File: src/rtl/mul_pipe.sv
// Pipelined RV32M-style multiplier (MUL/MULH/MULHSU/MULHU) with stall, flush and tag passthrough.
// The rs2 operand is consumed one chunk per stage so no stage forms a full-width product.
module mul_pipe #(
  parameter int unsigned XLEN      = 32,
  parameter int unsigned LATENCY   = 5,
  parameter int unsigned TAG_WIDTH = 5
) (
  input  logic                 clk,
  input  logic                 reset,
  input  logic                 enable,
  input  logic                 flush,
  input  logic                 in_valid,
  input  logic [1:0]           in_op,
  input  logic [XLEN-1:0]      in_a,
  input  logic [XLEN-1:0]      in_b,
  input  logic [TAG_WIDTH-1:0] in_tag,
  output logic                 out_valid,
  output logic [XLEN-1:0]      out_result,
  output logic [TAG_WIDTH-1:0] out_tag,
  output logic                 busy
);

  typedef enum logic [1:0] {
    OP_MUL    = 2'd0,
    OP_MULH   = 2'd1,
    OP_MULHSU = 2'd2,
    OP_MULHU  = 2'd3
  } op_e;

  localparam int unsigned W  = 2 * XLEN + 2;
  localparam int unsigned CW = (XLEN + LATENCY - 1) / LATENCY;
  localparam int unsigned BP = LATENCY * CW;
  localparam int unsigned PW = XLEN + CW + 2;
  localparam int unsigned NM = LATENCY - 1;

  logic [LATENCY-1:0]   vld;
  op_e                  op_q  [NM];
  logic [TAG_WIDTH-1:0] tag_q [LATENCY];
  logic [XLEN:0]        a_q   [NM];
  logic [XLEN:0]        b_q   [NM];
  logic signed [W-1:0]  acc_q [NM];
  logic [XLEN-1:0]      res_q;

  op_e                  op_in;
  logic [XLEN:0]        a_in_ext;
  logic [XLEN:0]        b_in_ext;
  logic signed [W-1:0]  acc_n [NM];
  logic signed [W-1:0]  corr;
  logic signed [W-1:0]  full;
  logic [XLEN-1:0]      res_n;

  // Signed a times unsigned chunk idx of b's low XLEN bits, placed at its weight.
  function automatic logic signed [W-1:0] pp(input logic [XLEN:0] a,
                                              input logic [XLEN-1:0] b_low,
                                              input int unsigned idx);
    logic [BP-1:0]        bpad;
    logic [CW-1:0]        chunk;
    logic signed [PW-1:0] p;
    bpad  = BP'(b_low);
    chunk = bpad[idx*CW +: CW];
    p     = PW'($signed(a)) * PW'($signed({1'b0, chunk}));
    return W'(p) <<< (idx * CW);
  endfunction

  always_comb begin
    op_in    = op_e'(in_op);
    a_in_ext = {in_a[XLEN-1] & (op_in != OP_MULHU), in_a};
    b_in_ext = {in_b[XLEN-1] & ((op_in == OP_MUL) || (op_in == OP_MULH)), in_b};
    acc_n    = '{default: '0};
    acc_n[0] = pp(a_in_ext, b_in_ext[XLEN-1:0], 0);
    for (int unsigned i = 1; i < NM; i++) begin
      acc_n[i] = acc_q[i-1] + pp(a_q[i-1], b_q[i-1][XLEN-1:0], i);
    end
    // b's sign bit carries weight -2^XLEN, so subtract a shifted into place.
    corr  = b_q[NM-1][XLEN] ? (W'($signed(a_q[NM-1])) <<< XLEN) : '0;
    full  = acc_q[NM-1] + pp(a_q[NM-1], b_q[NM-1][XLEN-1:0], NM) - corr;
    res_n = (op_q[NM-1] == OP_MUL) ? XLEN'(full) : XLEN'(full >> XLEN);
  end

  always_ff @(posedge clk or posedge reset) begin
    if (reset) begin
      vld   <= '0;
      res_q <= '0;
      for (int unsigned i = 0; i < LATENCY; i++) begin
        tag_q[i] <= '0;
      end
      for (int unsigned i = 0; i < NM; i++) begin
        op_q[i]  <= OP_MUL;
        a_q[i]   <= '0;
        b_q[i]   <= '0;
        acc_q[i] <= '0;
      end
    end else begin
      if (flush) begin
        vld <= '0;
      end else if (enable) begin
        vld <= {vld[LATENCY-2:0], in_valid};
      end
      if (enable) begin
        op_q[0]  <= op_in;
        a_q[0]   <= a_in_ext;
        b_q[0]   <= b_in_ext;
        tag_q[0] <= in_tag;
        acc_q[0] <= acc_n[0];
        for (int unsigned i = 1; i < NM; i++) begin
          op_q[i]  <= op_q[i-1];
          a_q[i]   <= a_q[i-1];
          b_q[i]   <= b_q[i-1];
          tag_q[i] <= tag_q[i-1];
          acc_q[i] <= acc_n[i];
        end
        tag_q[LATENCY-1] <= tag_q[LATENCY-2];
        res_q            <= res_n;
      end
    end
  end

  assign out_valid  = vld[LATENCY-1];
  assign out_result = res_q;
  assign out_tag    = tag_q[LATENCY-1];
  assign busy       = |vld;

endmodule
File: config.mk
export PLATFORM = ihp-sg13g2
export DESIGN_NAME = mul_pipe
export DESIGN_NICKNAME = d
export VERILOG_FILES = /design/src/rtl/mul_pipe.sv
export SDC_FILE = /design/constraint.sdc
export NUM_CORES = 2
export LEC_CHECK = 0
export ABC_AREA = 1
export BUFFER_PORTS_ARGS = -buffer_cell sg13g2_buf_1
export CAP_MARGIN = 10
export CORE_MARGIN = 25
export CORE_UTILIZATION = 45
export DETAILED_ROUTE_END_ITERATION = 10
export GPL_ROUTABILITY_DRIVEN = 0
export REMOVE_ABC_BUFFERS = 1
export SLEW_MARGIN = 20
export SYNTH_ARGS = -nofsm -noshare
export SYNTH_HDL_FRONTEND = slang
export SYNTH_SLANG_ARGS = --single-unit
File: constraint.sdc
create_clock -name clk -period 20.3 [get_ports clk]
set_input_delay 2.03 -clock clk [delete_from_list [all_inputs] [get_ports clk]]
set_output_delay 2.03 -clock clk [all_outputs]
set_load 0.03 [all_outputs]
After elaboration in Yosys (flattened, before gate mapping)
Cells that the tools add are included.

storage, ports and cells
  input bits = 76
  word-level logic and storage cells = 46
  output and inout bits = 39
  register bits = 552

operators by class
  multipliers = 5
  bitwise operators = 2
  reductions and logical operators = 5
  multiplexer cells = 4
  eq/ne operators = 2
  add/subtract/negate cells = 5

operator list
  cell                                            count
  multiplier 33 x 8 -> 41 bit                     4
  adder 64 x 62 -> 64 bit                         1
  adder 64 bit                                    1
  two-way mux 64 bit                              1
  subtractor 64 bit                               1
  adder 49 x 55 -> 56 bit                         1
  adder 41 x 48 -> 49 bit                         1
  multiplier 33 x 5 -> 36 bit                     1
  two-way mux 32 bit                              1
  two-way mux 5 bit                               2
  OR reduction 5 bit                              1
  logical NOT 2 bit                               2
  AND 1 bit                                       2
  == test 2 x 1 -> 1 bit (second input constant)  1
  != test 2 bit (second input constant)           1
  nonzero test 2 bit                              1
  logical OR 1 bit                                1

Logic depth before layout (Yosys ltp)
  word-level depth = 4
  depth in mapped cells = 65

Least setup slack after synthesis
No wires, ideal clock.

  path type = input to register
  from = input in_b[4]
  to = register acc_q[233] (netlist bit)
  data required time = 20176 ps
  path slack = 15043 ps
  arrival = 5133 ps
  stages on the path = 37
  cells stage by stage = buf_1 buf_2 nand2_1 o21ai_1 xnor2_1 xor2_1 xor2_1 xor2_1 xor2_1 xnor2_1 nor2b_1 inv_1 nand2_1 nor3_1 nand3_1 nand2b_1 nand2_1 nand2_1 nand2_1 nand2_1 nand2_1 nand2_1 nand2_1 nand2_1 nand2_1 nand3_1 nand3_1 o21ai_1 nand2_1 nand3_1 nand3_1 nand3_1 nand3_1 nand3_1 nand2_1 xnor2_1 a21oi_1

between the ends
  longest elaborated chain between the ends = 1

ends and longest elaborated chain
  item                             line  RTL
  from (decl)                      15    input logic [XLEN-1:0] in_b,
  multiplier 33 x 8 -> 41 bit      61    p = PW'($signed(a)) * PW'($signed({1'b0, chunk}));
  to (signal, indexed assignment)  110   acc_q[i] <= acc_n[i];
  to (decl)                        41    logic signed [W-1:0] acc_q [NM];

No other way between the ends.
A chain may end at the register's enable or synchronous reset.

Worst setup path in the final report
  from = register b_q[57] (netlist bit)
  to = register acc_q[60] (netlist bit)

between the ends
  longest elaborated chain between the ends = 2

ends and longest elaborated chain
  item                               line  RTL
  from (decl)                        40    logic [XLEN:0] b_q [NM];
  from (signal, indexed assignment)  108   b_q[i] <= b_q[i-1];
  multiplier 33 x 8 -> 41 bit        61
  adder 64 x 62 -> 64 bit            72    acc_n[i] = acc_q[i-1] + pp(a_q[i-1], b_q[i-1][XLEN-1:0], i);

No other way between the ends.

==> flow_summary.yaml <==
global_route:
  track_usage: 0.0904
  grt_pass1_vias: 56900
  grt.busiest_layer: "Metal2"
  grt_antenna_before_repair: 0
  gr-usage-metal4: 0.00186
  grt_pass1_wl_microns: 349000
  grt_start_max_net_pins: 17
  use_metal3: 0.142
  grtUsagemetal2: 0.226
  overflow: 0
sta:
  setup_viol: 0
  slew_viol_final: 0
  rsz0062_at_grt: "no"
  fmax_mhz: 179
  final.setup.tns_ns: 0
  min_period_ns: 5.59
  worst_pin_slew_ns: 0.554
  drv_fanout: 1
  finalHoldViolCount: 0
  relSlewSlack: 0.779
  clock_skew_ns: 0.0198
  finalCritPeriodShare: 0.275
clocking:
  cts.sinks: 469
  htree_num_levels: 4
  cts_resized: 0
  cts_tree: "done"
  clockBufferDepth: 3
  cts_root_buf: "buf_16"
  cts_hold_buffers: 0
  numCtsBuffers: 76
  postCtsSetupBuffers: 0
  clock_latency_ns: 0.36
  cts.clk_slew.worst_paths_ns: 0.03
detailed_routing:
  drt_iter0_markers: 2671
  drc: 0
  ant_nets: 0
  wl_metal3_microns: 92600
  wl_microns: 220000
  drt-metal2-wl_microns: 118000
  first_pass_iters: 5
  wl_per_cell_microns: 21.1
  via_per_inst: 5.69
  dr_total_vias: 59200
  route.metal4.wl_microns: 9720
setup_path:
  slowest_delay_ns: 0.23
  crit_path_max_fanout: 8
  cp.required_ns: 20.53
  setup.worst_path.start_class: "register"
  crit_slowest_cell: "dfrbpq_1"
  cp_common_cell: "nand2_2"
  crit_type: "register to register"
  crit_arrival_ns: 5.81
  end_kind: "register"
synthesis:
  syn_area_per_cell_sq_um: 11.2
  synth_cells: 10300
  synth_top_cells_by_area: "dfrbpq_1 20%, nand2_1 14%, xnor2_1 14%"
  ys_seq_area_frac: 0.199
  yosysTopAreaCell: "dfrbpq_1"
  yosysWarnings: 1
  synth_cell_type_count: 37
  synth_area_sq_mm: 0.115
  synth_top_area_share: 0.199
  ys_ff_latch: 469
  synth_flop_cell: "dfrbpq_1"
final_layout:
  drive_gt1_frac: 0.0449
  fillers: 16000
  layout_common_cells: "2299 x nand2_1, 1098 x inv_1, 1079 x xnor2_1, 1036 x nor2_1, 719 x xor2_1"
  synthToLayoutAreaGrowth_pct: 1.90
  multi_input_area_sq_mm: 0.0805
  insertedDiodeCount: 0
  seqCellArea_sq_mm: 0.0230
  layout_commonest_cell: "nand2_1"
  fin_nets: 10500
floorplan:
  die_x_microns: 556
  io-pin-count: 115
  rows: 133
  die_h_microns: 556
  dieArea_sq_mm: 0.309
  initial_core_util: 0.453
  nWellTaps: 0
  core_sq_mm: 0.254
outcome:
  failed_checks: "fanout limit"
  outcome: "finished, violations left"
hold_path:
  hp-class: "register to register"
place:
  post-dp-hpwl_microns: 188000
  port_buffers: 114
job:
  maxCapViolCount: 0
==> final cells by class <==
cell class                      count  area share
Clock buffer                       81      0.0313
Clock inverter                      2    0.000108
Inverter                         1113      0.0519
Multi-Input combinational cell   8183       0.686
Sequential cell                   469       0.196
Timing Repair Buffer              564      0.0349
==> path summary, 6_finish.rpt <==
check	slack, ns	end	from	cells past startpoint
worst max register to register	14.71	acc_q[60]	b_q[57]	56
worst max-delay path	14.71	acc_q[60]	b_q[57]	56
max in group asynchronous	16.33	a_q[103]	reset	9
worst min register to register	0.29	out_result[24]	out_result[24]	2
worst min-delay path	0.29	out_result[24]	out_result[24]	2
min in group asynchronous	2.10	tag_q[22]	reset	2
==> cell usage after synthesis (2+ instances only) <==
cell type  instances
buf_1            356
buf_8             36
nor3_1            24
nand2b_2          11
dfrbpq_1         469
nand4_1           14
or2_1             65
nand2b_1         260
nand2_2          313
and2_1           209
or2_2              8
nor2_2            23
nor2_1          1036
xor2_1           719
buf_2             61
mux2_1            84
xnor2_1         1079
mux2_2             2
a21o_1           224
buf_16            26
nand3_1          286
a21oi_2           11
a21oi_1          633
nand2_1         2299
o21ai_1          617
a22oi_1           32
inv_2             15
nand3b_1          28
a221oi_1           2
inv_1           1097
nor2b_1          200
buf_4             29
==> routing by layer <==
layer / vias up / part of all wire
Metal3: 1355 / 0.42
Metal2: 25600 / 0.54
Metal5: - / 0.00019
Metal4: 6 / 0.044
Metal1: 32200 / -
==> per-stage QoR <==
stage	setup slack [ns]	cell area, sq um	hold WS, ns	util	instances
after floorplan	10.18	110000	0.265	-	9765
after global placement	14.34	114000	0.274	0.447	10300
after detailed placement	14.42	114000	0.279	0.447	10300
after CTS	14.68	117000	0.287	0.462	10400
after global routing	14.02	117000	0.301	0.462	10400
final	14.71	117000	0.286	0.462	10400
==> critical path: cells and delay by family, from the launching register on <==
| family | cells | cell delay [ns] |
|---|---|---|
| AOI/OAI and AO/OA | 2 | 0.32 |
| xor gates and xnor gates | 3 | 0.44 |
| buffers and inverters | 6 | 0.95 |
| DFF | 1 | 0.23 |
| and+or+nand+nor | 45 | 3.52 |
==> state kept, by name, indices dropped and copies added (netlist names) <==
register,cells
acc_q,205
b_q,62
out_tag,5
tag_q,20
a_q,132
out_result,32
op_q,8
vld,5
==> logic make-up after synthesis <==
| logic type | count (synthesis) | share of synthesized area |
|---|---|---|
| buffers and inverters | 1621 | 0.101 |
| AOI/OAI and AO/OA | 1519 | 0.128 |
| xor gates and xnor gates | 1798 | 0.227 |
| muxes | 86 | 0.0136 |
| and+or+nand+nor | 4780 | 0.331 |
| DFF | 469 | 0.199 |
Power is left out: the tool's default activity adds up to more than one toggle a clock period on the data nets, which glitch-free logic cannot reach.
